==> config.mk <==
export PLATFORM = asap7
export DESIGN_NAME = encoder_eight_drain
export DESIGN_NICKNAME = d
export VERILOG_FILES = /design/src/rtl/encoder_eight_drain_pkg.sv /design/src/rtl/encoder_eight_drain_prio_find.sv /design/src/rtl/encoder_eight_drain.sv
export SDC_FILE = /design/constraint.sdc
export NUM_CORES = 1
export LEC_CHECK = 0
export ABC_AREA = 0
export BUFFER_PORTS_ARGS = -buffer_cell BUFx2_ASAP7_75t_R
export CAP_MARGIN = 20
export CORE_MARGIN = 1
export CORE_UTILIZATION = 45
export CORNER = WC
export DETAILED_ROUTE_END_ITERATION = 6
export PLACE_DENSITY = 0.67
export SLEW_MARGIN = 20
export SYNTH_ARGS = -nofsm -noshare
export SYNTH_HDL_FRONTEND = slang
export SYNTH_HIERARCHICAL = 1
export SYNTH_MINIMUM_KEEP_SIZE = 0
export SYNTH_SLANG_ARGS = --single-unit
==> constraint.sdc <==
# times in ps, capacitances in fF
create_clock -name clk -period 650 [get_ports clk]
set_input_delay 65 -clock clk [delete_from_list [all_inputs] [get_ports clk]]
set_output_delay 65 -clock clk [all_outputs]
set_load 1 [all_outputs]
==> src/rtl/encoder_eight_drain_pkg.sv <==
`default_nettype none
// ============================================================================
//  Module      : encoder_eight_drain_pkg
//  Description : Shared types and constants for the eight-line draining
//                priority encoder (state encoding, vector and index widths).
//  Revision    : 1.0 - initial release
// ============================================================================
package encoder_eight_drain_pkg;

    localparam int IN_W  = 8;   // request vector width
    localparam int IDX_W = 3;   // binary index width

    typedef enum logic [1:0] {
        IDLE  = 2'd0,
        DRAIN = 2'd1,
        ZERO  = 2'd2
    } state_e;

endpackage : encoder_eight_drain_pkg
`default_nettype wire

==> src/rtl/encoder_eight_drain_prio_find.sv <==
`default_nettype none
// ============================================================================
//  Module      : prio_find_eight
//  Description : Combinational priority finder over an 8-bit vector.
//                Returns the index of the lowest (lsb_first_i=1) or highest
//                (lsb_first_i=0) set bit, and flags a vector with exactly
//                one set bit.
//  Ports       : pending_i   - vector to search
//                lsb_first_i - search direction
//                index_o     - selected bit index (0 when vector is empty)
//                single_o    - vector has exactly one bit set
//  Revision    : 1.0 - initial release
// ============================================================================
module prio_find_eight
    import encoder_eight_drain_pkg::*;
(
    input  logic [IN_W-1:0]  pending_i,
    input  logic             lsb_first_i,
    output logic [IDX_W-1:0] index_o,
    output logic             single_o
);

    // Later loop iterations overwrite earlier ones, so the scan runs from the
    // low-priority end toward the high-priority end.
    always_comb begin
        index_o = '0;
        if (lsb_first_i) begin
            for (int i = IN_W - 1; i >= 0; i--) begin
                if (pending_i[i]) index_o = IDX_W'(i);
            end
        end else begin
            for (int i = 0; i < IN_W; i++) begin
                if (pending_i[i]) index_o = IDX_W'(i);
            end
        end
    end

    // x & (x-1) clears the lowest set bit; zero result means at most one bit.
    assign single_o = (pending_i != '0) &&
                      ((pending_i & (pending_i - IN_W'(1))) == '0);

endmodule : prio_find_eight
`default_nettype wire

==> src/rtl/encoder_eight_drain.sv <==
`default_nettype none
// ============================================================================
//  Module      : encoder_eight_drain
//  Description : Accepts a multi-hot 8-bit request vector and drains it one
//                set bit per output beat as a binary index, in LSB-first or
//                MSB-first order. An all-zero vector yields a single beat
//                flagged with out_zero.
//  Ports       : clk, rst_n            - clock, async active-low reset
//                in_valid/in_ready/X   - request vector input handshake
//                out_valid/out_ready/Y - index output handshake
//                out_last              - final beat of the current vector
//                out_zero              - current beat reports an empty vector
//  Revision    : 1.0 - initial release
// ============================================================================
module encoder_eight_drain
    import encoder_eight_drain_pkg::*;
#(
    parameter int LSB_FIRST = 1
) (
    input  logic             clk,
    input  logic             rst_n,
    input  logic             in_valid,
    output logic             in_ready,
    input  logic [IN_W-1:0]  X,
    output logic             out_valid,
    input  logic             out_ready,
    output logic [IDX_W-1:0] Y,
    output logic             out_last,
    output logic             out_zero
);

    localparam logic c_LSB_FIRST = (LSB_FIRST != 0);

    state_e            state_q, state_d;
    logic [IN_W-1:0]   pending_q, pending_d;
    logic              in_ready_q;
    logic              out_valid_q;
    logic [IDX_W-1:0]  y_q;
    logic              out_last_q;
    logic              out_zero_q;

    logic [IDX_W-1:0]  w_idx;
    logic              w_single;

    // Next-state: outside IDLE the input side is ignored entirely. A DRAIN
    // state always has out_valid_q set, so out_ready alone marks a handshake.
    always_comb begin
        state_d   = state_q;
        pending_d = pending_q;
        case (state_q)
            IDLE: begin
                if (in_valid && in_ready_q) begin
                    if (X != '0) begin
                        pending_d = X;
                        state_d   = DRAIN;
                    end else begin
                        state_d   = ZERO;
                    end
                end
            end
            DRAIN: begin
                if (out_ready) begin
                    pending_d = pending_q & ~(IN_W'(1) << y_q);
                    if (out_last_q) state_d = IDLE;
                end
            end
            ZERO: begin
                if (out_ready) state_d = IDLE;
            end
            default: begin
                state_d   = IDLE;
                pending_d = '0;
            end
        endcase
    end

    // Searching the next pending vector lets every output be a flop while
    // still presenting the first beat on the edge after acceptance.
    prio_find_eight u_prio (
        .pending_i   (pending_d),
        .lsb_first_i (c_LSB_FIRST),
        .index_o     (w_idx),
        .single_o    (w_single)
    );

    always_ff @(posedge clk or negedge rst_n) begin
        if (!rst_n) begin
            state_q     <= IDLE;
            pending_q   <= '0;
            in_ready_q  <= 1'b0;
            out_valid_q <= 1'b0;
            y_q         <= '0;
            out_last_q  <= 1'b0;
            out_zero_q  <= 1'b0;
        end else begin
            state_q     <= state_d;
            pending_q   <= pending_d;
            in_ready_q  <= (state_d == IDLE);
            out_valid_q <= (state_d != IDLE);
            y_q         <= (state_d == DRAIN) ? w_idx : '0;
            out_last_q  <= ((state_d == DRAIN) && w_single) || (state_d == ZERO);
            out_zero_q  <= (state_d == ZERO);
        end
    end

    assign in_ready  = in_ready_q;
    assign out_valid = out_valid_q;
    assign Y         = y_q;
    assign out_last  = out_last_q;
    assign out_zero  = out_zero_q;

endmodule : encoder_eight_drain
`default_nettype wire

---- Yosys cells after proc, flatten, opt, wreduce, memory -nomap -nowiden ----
Cells that the tools add are included.
cells by class
  shift operators ......................... 1
  $add $sub $neg .......................... 1
  mux-type cells .......................... 19
  reduce and logical (&&, ||, !) cells .... 10
  eq/ne operators ......................... 4
  bitwise operators ....................... 3
operator list
  cell                                                                   count
  3-bit two-way mux                                                      9
  8-bit two-way mux                                                      3
  8-bit one-hot mux with 3 select lines                                  1
  8-bit AND                                                              2
  8-bit nonzero test                                                     2
  2-bit two-way mux                                                      5
  8-bit logical NOT                                                      1
  8-bit inverter                                                         1
  1-bit by 3-bit left shift with 8-bit output, first input constant      1
  8-bit by 1-bit subtractor with 8-bit output, second input constant     1
  2-bit one-hot mux with 3 select lines                                  1
  2-bit by 1-bit equality test with 1-bit output, second input constant  2
  2-bit equality test, second input constant                             2
  2-bit logical NOT                                                      2
  1-bit logical AND                                                      3
  2-bit nonzero test                                                     1
  1-bit logical OR                                                       1
storage, ports and cells
  register bits ........................... 17
  logic and storage cells ................. 45
  input bits .............................. 12

---- Logic depth before layout (Yosys ltp) ----
Gate-level depths: netlist of the first run.
  depth in word-level cells ............... 14
  depth in mapped cells ................... 12
  gate-level depth less buffers ........... 10

---- Hierarchy ----
The synthesis of the first run kept the hierarchy.
modules (own cells, without submodules)
  module               cells an instance  sequential area each (um2)  instances  area each (um2)
  encoder_eight_drain  83                 6.065                       1          11.999
  prio_find_eight      36                 0.000                       1          3.397

---- Least setup slack after synthesis of the first run ----
Ideal clock, no wire load.
  path kind ............................... flip-flop to flip-flop
  from .................................... register state_q[0]
  to ...................................... register out_last_q, in the netlist out_last
  path slack .............................. 59.8 ps
  required time ........................... 613.5 ps
  data arrival time ....................... 553.7 ps
  setup time .............................. 36.5 ps
  path buffers ............................ 3
  cell stages (with the launch flop) ...... 13
  cells stage by stage .................... DFFASRHQNx1 > BUFx6f > AND4x2 > AOI22x1 > AO32x1 > BUFx3 > BUFx4f > OR4x1 > OR5x1 > OA21x2 > AOI21x1 > AOI21x1 > OAI21x1
on the way
  cells in the longest elaborated chain, start to end .. 8
  elaborated cells between the ends (all ways) .. 18
RTL lines
  item                                         line                                 text
  from (decl)                                  encoder_eight_drain.sv:34            state_e state_q, state_d;
  from (signal assigned)                       encoder_eight_drain.sv:96            state_q <= state_d;
  2-bit equality test (tied with other cells)  encoder_eight_drain.sv:50            case (state_q)
  8-bit one-hot mux with 3 select lines (*)    encoder_eight_drain.sv:50
  net pending_d[3]                             encoder_eight_drain.sv:35            logic [IN_W-1:0] pending_q, pending_d;
  8-bit by 1-bit subtractor with 8-bit output  encoder_eight_drain_prio_find.sv:40  ((pending_i & (pending_i - IN_W'(1))) == '0);
  8-bit AND                                    encoder_eight_drain_prio_find.sv:40
  8-bit logical NOT                            encoder_eight_drain_prio_find.sv:40
  1-bit logical AND (*)                        encoder_eight_drain_prio_find.sv:39  assign single_o = (pending_i != '0) &&
  net w_single                                 encoder_eight_drain.sv:43            logic w_single;
  1-bit logical AND (*)                        encoder_eight_drain.sv:101           out_last_q <= ((state_d == DRAIN) && w_single) || (state_d == ZERO);
  1-bit logical OR (*)                         encoder_eight_drain.sv:101
  to (signal assigned)                         encoder_eight_drain.sv:101
  to (decl)                                    encoder_eight_drain.sv:39            logic out_last_q;
The timed path passes the listed nets; every way through them passes the cells marked *.

==> run_results.csv, run 1 <==
group,metric,value,unit
pwr,p_comb_share,62.1,%
critical_path,crit_fanout,13,
synthesis,netlist_area,15.4,sq um
critical_path,required,693,ps
sta,rsz0062_at_grt,"false",
sta,hold_violations,0,
sta,fin_skew,6.55,ps
synthesis,syn_area_per_cell,0.129,sq um
synthesis,synth_compound_area_share,20.5,%
critical_path,rrSetupSlack,62,ps
sta,max_slew_margin,66.0,%
global_route,grt-ovfl-total,0,
drt,wl_per_cell,1.49,um
pwr,internal-power,0.0000855,W
drt,first_pass_iters,2,
synthesis,yosys.area.top_type,"DFFASRHQNx1",
synthesis,yosysWarnings,33,
critical_path,worstPathCellList,"AND4x2, AOI22x1, AO32x1, OR4x1, OR5x1, OA21x2, AOI21x1, AOI21x1, OAI21x1",
drt,vias,1104,
clocking,cts_setup_buffers,0,
die,io_pins,19,
critical_path,reg2reg_to,"out_last",
synthesis,yosysTopAreaCellShare,39.4,%
final_layout,final_layout_size_suffix_gt1_share,28.7,%
placed_design,io_buffers,18,
die,start_util,47.0,%
synthesis,yosys-top-cells-area,"DFFASRHQNx1 (39%), AO32x1 (6.8%), OR4x1 (6.6%)",
drt,drt_iter0_markers,34,
global_route,grt.total_usage,6.15,%
pwr,p_per_area,8010,nW/um^2
clocking,cts_buffers,3,
drt,drc_errors,0,
job,cap_violations,0,
die,die_y,7.85,um
critical_path,r2r-start,"out_zero",
die,die_w,7.85,um
synthesis,ys.flop_type,"DFFASRHQNx1",
clocking,clk_latency,65,ps
drt,wirelength_m2,106,um
die,core-area,32.8,sq um
pwr,switching_share,40.8,%
clocking,clock_sinks,16,
sta,fmax,1700,MHz
worst_hold_path,hp-class,"in2async",
clocking,hold_buffers,0,
synthesis,synthSimpleGateAreaFrac,22.8,%
placed_design,dp_cells,187,
pwr,seqPwrFrac,27.6,%
drt,dr_wl_m4,34,um
synthesis,synth-seq-cells,16,
pwr,p_total,0.000145,W
synthesis,yosysSeqAreaShare,39.4,%
die,row_count,21,
final_layout,post-route-util,55.1,%
placed_design,gp_congestion,0.491,
sta,maxSlewViolCount,0,
clocking,cts.repair.resized,0,
clocking,cts_tree,"done",
sta,finalSetupViolations,0,
synthesis,ys_types,28,
pwr,p_leak,150,nW
pwr,ir_drop,5230,uV
critical_path,cp-end-kind,"flip-flop",
placed_design,dp_hpwl,225,um
pwr,p_clk_share,10.4,%
global_route,grt_max_degree,17,
final_layout,fin_cells,192,
final_layout,nets,163,
critical_path,rr_worst_depth,9,
clocking,clk_pin_slew_worst_paths,46,ps
drt,wl,287,um
drt,viasPerCell,5.75,
clocking,clk_path_buf_depth,2,
final_layout,area_delta_synth_final,17.2,%
sta,tns,0,ps
global_route,grt_pass1_wl,473,um
synthesis,synth-xor-area-share,0,%
sta,finalCritPeriodShare,90.5,%
critical_path,cp_slowest_cell,"DFFASRHQNx1",
sta,hold_ws,23.8,ps
critical_path,path_class,"reg2reg",
final_layout,diodes,0,
die,dieArea,61.6,sq um
synthesis,synth_comb_area_leader,"simple AND/OR/NAND/NOR gates",
critical_path,cpPeakStageDelay,111,ps
sta,finalCriticalPeriod,588,ps
drt,antenna_left,0,
drt,wl_m3,134,um
synthesis,synthAdderAreaFrac,0.852,%
clocking,htreeDepth,1,
pwr,p_switching,0.0000590,W
synthesis,syn_inst,119,
status,status,"finished, final reports clean",
critical_path,start_kind,"flip-flop",
sta,tightest_slew,109,ps
critical_path,worstPathArrival,631,ps
synthesis,ys_async_sr_fraction,100,%
global_route,grt_pass1_vias,999,
critical_path,cp_common_cell,"AOI21x1",
clocking,cts_root_buf,"BUFx2",
worst max-delay path: cells and delay by family, from the launching register on:
family           cells  cell delay (ps)
flip-flops           1              111
AND/OR/NAND/NOR      3              242
AO/OA/AOI/OAI        6              212
flip-flops by register name (all words and copies together), names as in the netlist:
register	flops
pending_q	8
in_ready	1
state_q	1
out_last	1
out_zero	1
out_valid	1
Y	3
per-layer routing:
metal | share of wire, % | vias up | GRT usage [%]
M1 | - | 447 | -
M5 | 4.2 | 0 | 3.10
M2 | 37 | 582 | 13.5
M3 | 47 | 66 | 12.2
M4 | 12 | 9 | 1.39
M6 | 0 | 0 | 0
M7 | 0 | - | 0
worst max-delay path by stage:
| stage | to | from | slack, ps | cells after the start |
|---|---|---|---|---|
| after floorplan | out_last | state_q[0] | 60 | 12 |
| after global placement | out_last | in_ready | 76 | 10 |
| after detailed placement | out_last | out_zero | 66 | 9 |
| after CTS | out_last | out_zero | 66 | 9 |
| after global routing | out_last | out_zero | 43 | 9 |
| final | out_last | out_zero | 62 | 9 |
metrics by stage:
step                setup slack, ps  area (sq um)
finish                         61.9          18.1
global route                   43.5          18.1
CTS                            65.8          18.0
detailed placement             66.5          17.6
global placement               75.7          17.6
floorplan                      59.8          16.2
cells by family after synthesis:
kind of cell	count (synthesis)
DFF	16
adders and majority gates	1
other	1
AOI/OAI and AO/OA	28
buffers and inverters	37
and+or+nand+nor	36
power by group through the flow:
stage	combinational, W	clock (W)	sequential, W
2_1_floorplan	0.0000888	0	0.0000400
3_3_place_gp	0.0000886	0	0.0000404
3_5_place_dp	0.0000893	0	0.0000406
4_1_cts	0.0000898	0.0000153	0.0000398
5_1_grt	0.0000945	0.0000159	0.0000403
6_report	0.0000898	0.0000150	0.0000399
final cells by class:
type                    count  area, sq um
tie cells                  19        0.831
clock buffers               4        0.394
inverters                  23         1.05
fillers                   183         14.7
repair buffers             23         1.68
flip-flops and latches     16         6.07
multi-input cells          65         6.81
well taps                  42         1.22
cell usage after synthesis, types with 2 or more instances:
cell type and instances:
OR4x1 10, AOI22x1 2, AO32x1 9, NAND2x1 4, INVx2 3, OR2x2 2, INVx1 20, BUFx6f 3
OR3x1 6, AND2x2 3, AO21x1 6, DFFASRHQNx1 16, OA21x2 4, AOI21x1 2, BUFx3 10, NOR2x1 7
layout by cell type (no fill, tap or decap), types with 2 or more instances in the layout:
cell type / count
BUFx2: 26
INVx1: 20
TIEHIx1: 19
DFFASRHQNx1: 16
OR4x1: 10
AO32x1: 9
NOR2x1: 7
AO21x1: 6
OR3x1: 6
NAND2x1: 4
OA21x2: 4
INVx2: 3
AND2x2: 3
OR2x2: 2
AOI22x1: 2
AOI21x1: 2
Power figures use the tool's default switching activity.
==> run 2: changes to the inputs <==
==> constraint.sdc (replaced) <==
# times in ps, capacitances in fF
create_clock -name clk -period 762 [get_ports clk]
set_input_delay 76.2 -clock clk [delete_from_list [all_inputs] [get_ports clk]]
set_output_delay 76.2 -clock clk [all_outputs]
set_load 1 [all_outputs]
==> run 2 against run 1 <==
Net effect:
- worst hold slack lost 9.8 ps
- highest routed layer unchanged
- final cell count shrank 2.6%
- register-to-register slack gained 51 ps
- via count grew 1.0%
- clock skew shrank 0.75 ps
- critical endpoint unchanged
- fmax shrank 9.4%
==> run_results.csv, run 2 (synthesis results as in run 1) <==
group,metric,value,unit
status,status,"finished, final reports clean",
sta,tns,0,ps
final_layout,final_cell_mix,"BUFx2 (21), INVx1 (20), TIEHIx1 (19)",
final_layout,diodes,0,
clocking,cts.repair.resized,0,
pwr,p_per_area,6810,nW/um^2
final_layout,area_delta_synth_final,14.9,%
drt,wl_per_cell,1.51,um
sta,finalCriticalPeriod,649,ps
clocking,clock_sinks,16,
sta,finalCritPeriodShare,85.2,%
pwr,p_total,0.000120,W
global_route,grt_pass1_vias,1031,
drt,dr_wl_m4,22,um
clocking,htreeDepth,1,
sta,hold_violations,0,
die,core-area,32.8,sq um
job,cap_violations,0,
placed_design,dp_hpwl,226,um
critical_path,start_kind,"flip-flop",
global_route,grt_max_degree,17,
clocking,clk_path_buf_depth,2,
clocking,cts_setup_buffers,0,
die,die_w,7.85,um
sta,tightest_slew,117,ps
clocking,clk_pin_slew_worst_paths,46,ps
drt,wl_m3,138,um
final_layout,nets,158,
critical_path,cp-end-kind,"flip-flop",
final_layout,post-route-util,54.0,%
sta,fin_skew,5.80,ps
drt,drc_errors,0,
placed_design,gp_congestion,0.503,
clocking,cts_root_buf,"BUFx2",
die,start_util,47.0,%
die,die_y,7.85,um
die,row_count,21,
clocking,cts_buffers,3,
sta,hold_ws,14.0,ps
drt,drt_iter0_markers,62,
clocking,cts_tree,"done",
worst_hold_path,hp-class,"in2async",
final_layout,largest_register_ffs,8,
final_layout,num-fill-cells,191,
critical_path,path_class,"reg2reg",
global_route,grt_pass1_wl,466,um
global_route,grt.total_usage,5.96,%
die,io_pins,19,
sta,finalSetupViolations,0,
global_route,grt-ovfl-total,0,
critical_path,worstPathArrival,686,ps
clocking,hold_buffers,0,
drt,vias,1115,
drt,wl,282,um
placed_design,io_buffers,18,
final_layout,final_cell_area,17.7,sq um
clocking,clk_latency,65,ps
drt,first_pass_iters,3,
sta,fmax,1540,MHz
die,dieArea,61.6,sq um
critical_path,required,799,ps
pwr,ir_drop,3840,uV
drt,viasPerCell,5.96,
sta,maxSlewViolCount,0,
pwr,p_leak,144,nW
sta,max_slew_margin,63.3,%
critical_path,crit_fanout,13,
drt,wirelength_m2,111,um
final_layout,final_layout_size_suffix_gt1_share,26.2,%
placed_design,placed_area,17.3,sq um
final_layout,final_common_cell,"BUFx2",
sta,rsz0062_at_grt,"false",
final_layout,largest-register,"pending_q",
drt,antenna_left,0,
-- run 2: path summary, 6_finish.rpt --
| check | from | to | slack (ps) | cells past startpoint |
|---|---|---|---|---|
| max | state_q[0] | out_last | 113 | 9 |
| min | rst_n | state_q[0] | 14 | 1 |
| max reg2reg | state_q[0] | out_last | 113 | 9 |
| min reg2reg | out_zero | out_last | 117 | 2 |
| max in group asynchronous | rst_n | pending_q[6] | 716 | 1 |
| min in group clk | out_ready | out_last | 47 | 3 |
-- run 2: final cells by class --
type / instances / area [sq um] / area share [%]
clock buffer: 4 / 0.394 / 2.23
inverter: 23 / 1.05 / 5.94
multi-input combinational: 65 / 6.81 / 38.5
sequential: 16 / 6.07 / 34.3
tap: 42 / 1.22 / 6.92
tie: 19 / 0.831 / 4.70
timing repair buffer: 18 / 1.31 / 7.42
-- run 2: metrics by stage --
| step | cells | worst slack [ps] |
|---|---|---|
| 2_1_floorplan | 137 | 172 |
| 4_1_cts | 187 | 117 |
| 6_report | 187 | 113 |
| 3_5_place_dp | 183 | 122 |
| 3_3_place_gp | 183 | 136 |
| 5_1_grt | 187 | 97.0 |
-- run 2: metal layers --
metal	share of wire, %	global-route usage [%]	up-vias
M1	-	-	437
M2	39	13.5	602
M3	49	12.1	65
M4	7.8	1.18	11
M5	3.5	2.45	0
M6	0	0	0
M7	0	0	-
-- run 2: power breakdown --
part           total (W)  internal, W  switching [W]
logic          0.0000722    0.0000348      0.0000373
clock network  0.0000128   0.00000660     0.00000620
registers      0.0000354    0.0000296     0.00000576
total           0.000120    0.0000709      0.0000493
-- run 2: worst max-delay path, stage by stage, from the launching register on --
cell	delay, ps
DFFASRHQNx1	140
AND4x2	101
AOI22x1	45
AO32x1	91
OR4x1	78
OR5x1	75
OA21x2	31
AOI21x1	21
AOI21x1	18
OAI21x1	20
==> run 3: changes to the inputs <==
--- a/config.mk
+++ b/config.mk
@@ -6,13 +6,13 @@
 export NUM_CORES = 1
 export LEC_CHECK = 0
 export ABC_AREA = 0
-export BUFFER_PORTS_ARGS = -buffer_cell BUFx2_ASAP7_75t_R
-export CAP_MARGIN = 20
+export CAP_MARGIN = 10
 export CORE_MARGIN = 1
 export CORE_UTILIZATION = 45
 export CORNER = WC
 export DETAILED_ROUTE_END_ITERATION = 6
-export PLACE_DENSITY = 0.67
+export DONT_BUFFER_PORTS = 1
+export SKIP_LAST_GASP = 1
 export SLEW_MARGIN = 20
 export SYNTH_ARGS = -nofsm -noshare
 export SYNTH_HDL_FRONTEND = slang
==> run 3 against run 2 <==
Net effect:
- final area shrank 8.0%
- clock skew grew 0.33 ps
- flip-flop and latch count is the same
- clock power shrank 34%
- utilization shrank 4.3 points
- global-route usage grew 0.052 points
==> run_results.csv, run 3 (synthesis results as in run 1) <==
group,metric,value,unit
status,status,"finished, final reports clean",
critical_path,cp_common_cell,"AOI21x1",
global_route,grt-ovfl-total,0,
die,dieArea,61.6,sq um
pwr,ir_drop,3360,uV
clocking,clk_pin_slew_worst_paths,40,ps
global_route,grt.total_usage,6.01,%
job,cap_violations,0,
final_layout,final_cell_mix,"INVx1 (20), TIEHIx1 (19), DFFASRHQNx1 (16)",
sta,maxSlewViolCount,0,
sta,finalCriticalPeriod,645,ps
sta,tightest_slew,122,ps
final_layout,final_layout_size_suffix_gt1_share,15.7,%
final_layout,nets,141,
critical_path,crit_fanout,13,
sta,hold_violations,0,
final_layout,largest-register,"pending_q",
clocking,clk_latency,62,ps
die,core-area,32.8,sq um
critical_path,path_buf_inv,0,
worst_hold_path,min_path_cells,2,
pwr,p_clk_share,7.5,%
critical_path,reg2reg_to,"out_last",
placed_design,gp_congestion,0.475,
critical_path,cp-end-kind,"flip-flop",
global_route,grt_max_degree,17,
drt,wl_per_cell,1.67,um
sta,fin_skew,6.13,ps
placed_design,io_buffers,0,
final_layout,largest_register_ffs,8,
clocking,htreeDepth,1,
critical_path,required,801,ps
global_route,grt_pass1_vias,958,
critical_path,rrSetupSlack,117,ps
die,row_count,21,
sta,fmax,1550,MHz
pwr,p_per_area,6910,nW/um^2
drt,wl,283,um
final_layout,fin_cells,169,
final_layout,diodes,0,
sta,finalCritPeriodShare,84.7,%
worst_hold_path,hp-class,"in2reg",
placed_design,dp_hpwl,229,um
sta,finalSetupViolations,0,
sta,hold_ws,15.0,ps
clocking,clock_sinks,16,
die,die_y,7.85,um
global_route,grt_pass1_wl,445,um
clocking,cts.repair.resized,0,
critical_path,path_class,"reg2reg",
critical_path,critPathTopFamily,"simple AND/OR/NAND/NOR gates",
pwr,seqPwrFrac,31.5,%
drt,drt_iter0_markers,33,
drt,viasPerCell,6.22,
pwr,p_leak,121,nW
pwr,internal-power,0.0000647,W
clocking,cts_tree,"done",
critical_path,cp_slowest_cell,"DFFASRHQNx1",
clocking,cts_root_buf,"BUFx2",
placed_design,dp_cells,165,
sta,tns,0,ps
critical_path,r2r-start,"state_q[0]",
critical_path,worstPathArrival,684,ps
die,start_util,47.0,%
drt,vias,1051,
sta,max_slew_margin,61.7,%
critical_path,worstPathCellList,"AND4x2, AOI22x1, AO32x1, OR4x1, OR5x1, OA21x2, AOI21x1, AOI21x1, OAI21x1",
sta,rsz0062_at_grt,"false",
pwr,p_comb_share,60.9,%
final_layout,final_common_cell,"INVx1",
die,die_w,7.85,um
drt,first_pass_iters,4,
critical_path,cpPeakStageDelay,140,ps
drt,antenna_left,0,
drt,drc_errors,0,
worst_hold_path,hold_start,"out_ready",
worst_hold_path,min_to,"out_last",
pwr,p_switching,0.0000476,W
final_layout,area_delta_synth_final,5.69,%
pwr,switching_share,42.4,%
clocking,clk_path_buf_depth,2,
critical_path,path_depth,9,
die,io_pins,19,
clocking,cts_buffers,3,
critical_path,start_kind,"flip-flop",
critical_path,rr_worst_depth,9,
-- run 3: cell count changes in the layout (fill, tap and decap cells not counted) --
cell,delta
BUFx2,-17
BUFx8,-1
-- run 3: how the worst max path moves through the flow --
stage                           from       end  slack, ps
after floorplan           state_q[0]  out_last        172
after global placement    state_q[0]  out_last        133
after detailed placement  state_q[0]  out_last        122
after CTS                 state_q[0]  out_last        122
after global routing      state_q[0]  out_last        101
final                     state_q[0]  out_last        117
-- run 3: worst register-to-register path: stages (launching register included) --
cell and delay [ps]:
DFFASRHQNx1 140, AND4x2 102, AOI22x1 46, AO32x1 91
OR4x1 78, OR5x1 75, OA21x2 31, AOI21x1 20
AOI21x1 18, OAI21x1 21
-- run 3: layout make-up --
| type | count | area, sq um |
|---|---|---|
| inverter | 23 | 1.05 |
| timing repair buffer | 1 | 0.0729 |
| clock buffer | 3 | 0.219 |
| fill | 182 | 16.5 |
| multi-input combinational | 65 | 6.81 |
| sequential | 16 | 6.07 |
| tap | 42 | 1.22 |
| tie | 19 | 0.831 |
-- run 3: timing repair --
action                     in CTS  in global routing
setup buffers                   0                  0
hold buffers                    1                  0
hold endpoints to repair       16                  0
setup endpoints to repair       0                  0
-- run 3: power groups by stage --
stage                      clock (W)  combinational, W  sequential (W)
after CTS                 0.00000879         0.0000685       0.0000354
after global routing      0.00000928         0.0000717       0.0000359
final                     0.00000847         0.0000685       0.0000355
after global placement             0         0.0000675       0.0000357
after detailed placement           0         0.0000679       0.0000360
after floorplan                    0         0.0000758       0.0000341
-- run 3: through the flow --
step	area (sq um)	worst slack (ps)	util, %	total power, W
2_1_floorplan	16.2	172	-	0.000110
3_3_place_gp	16.0	133	48.8	0.000103
3_5_place_dp	16.0	122	48.8	0.000104
4_1_cts	16.3	122	49.7	0.000113
5_1_grt	16.3	101	49.7	0.000117
6_report	16.3	117	49.7	0.000112
-- run 3: layer usage --
metal / wire [um] / part of all wire (%) / GRT usage, % / vias to the layer above
M2: 100 / 35 / 12.5 / 576
M1: - / - / - / 402
M6: 0 / 0 / 0 / 0
M7: 0 / 0 / 0 / -
M5: 9 / 3.2 / 2.23 / 0
M4: 29 / 10 / 2.50 / 9
M3: 143 / 51 / 12.3 / 64
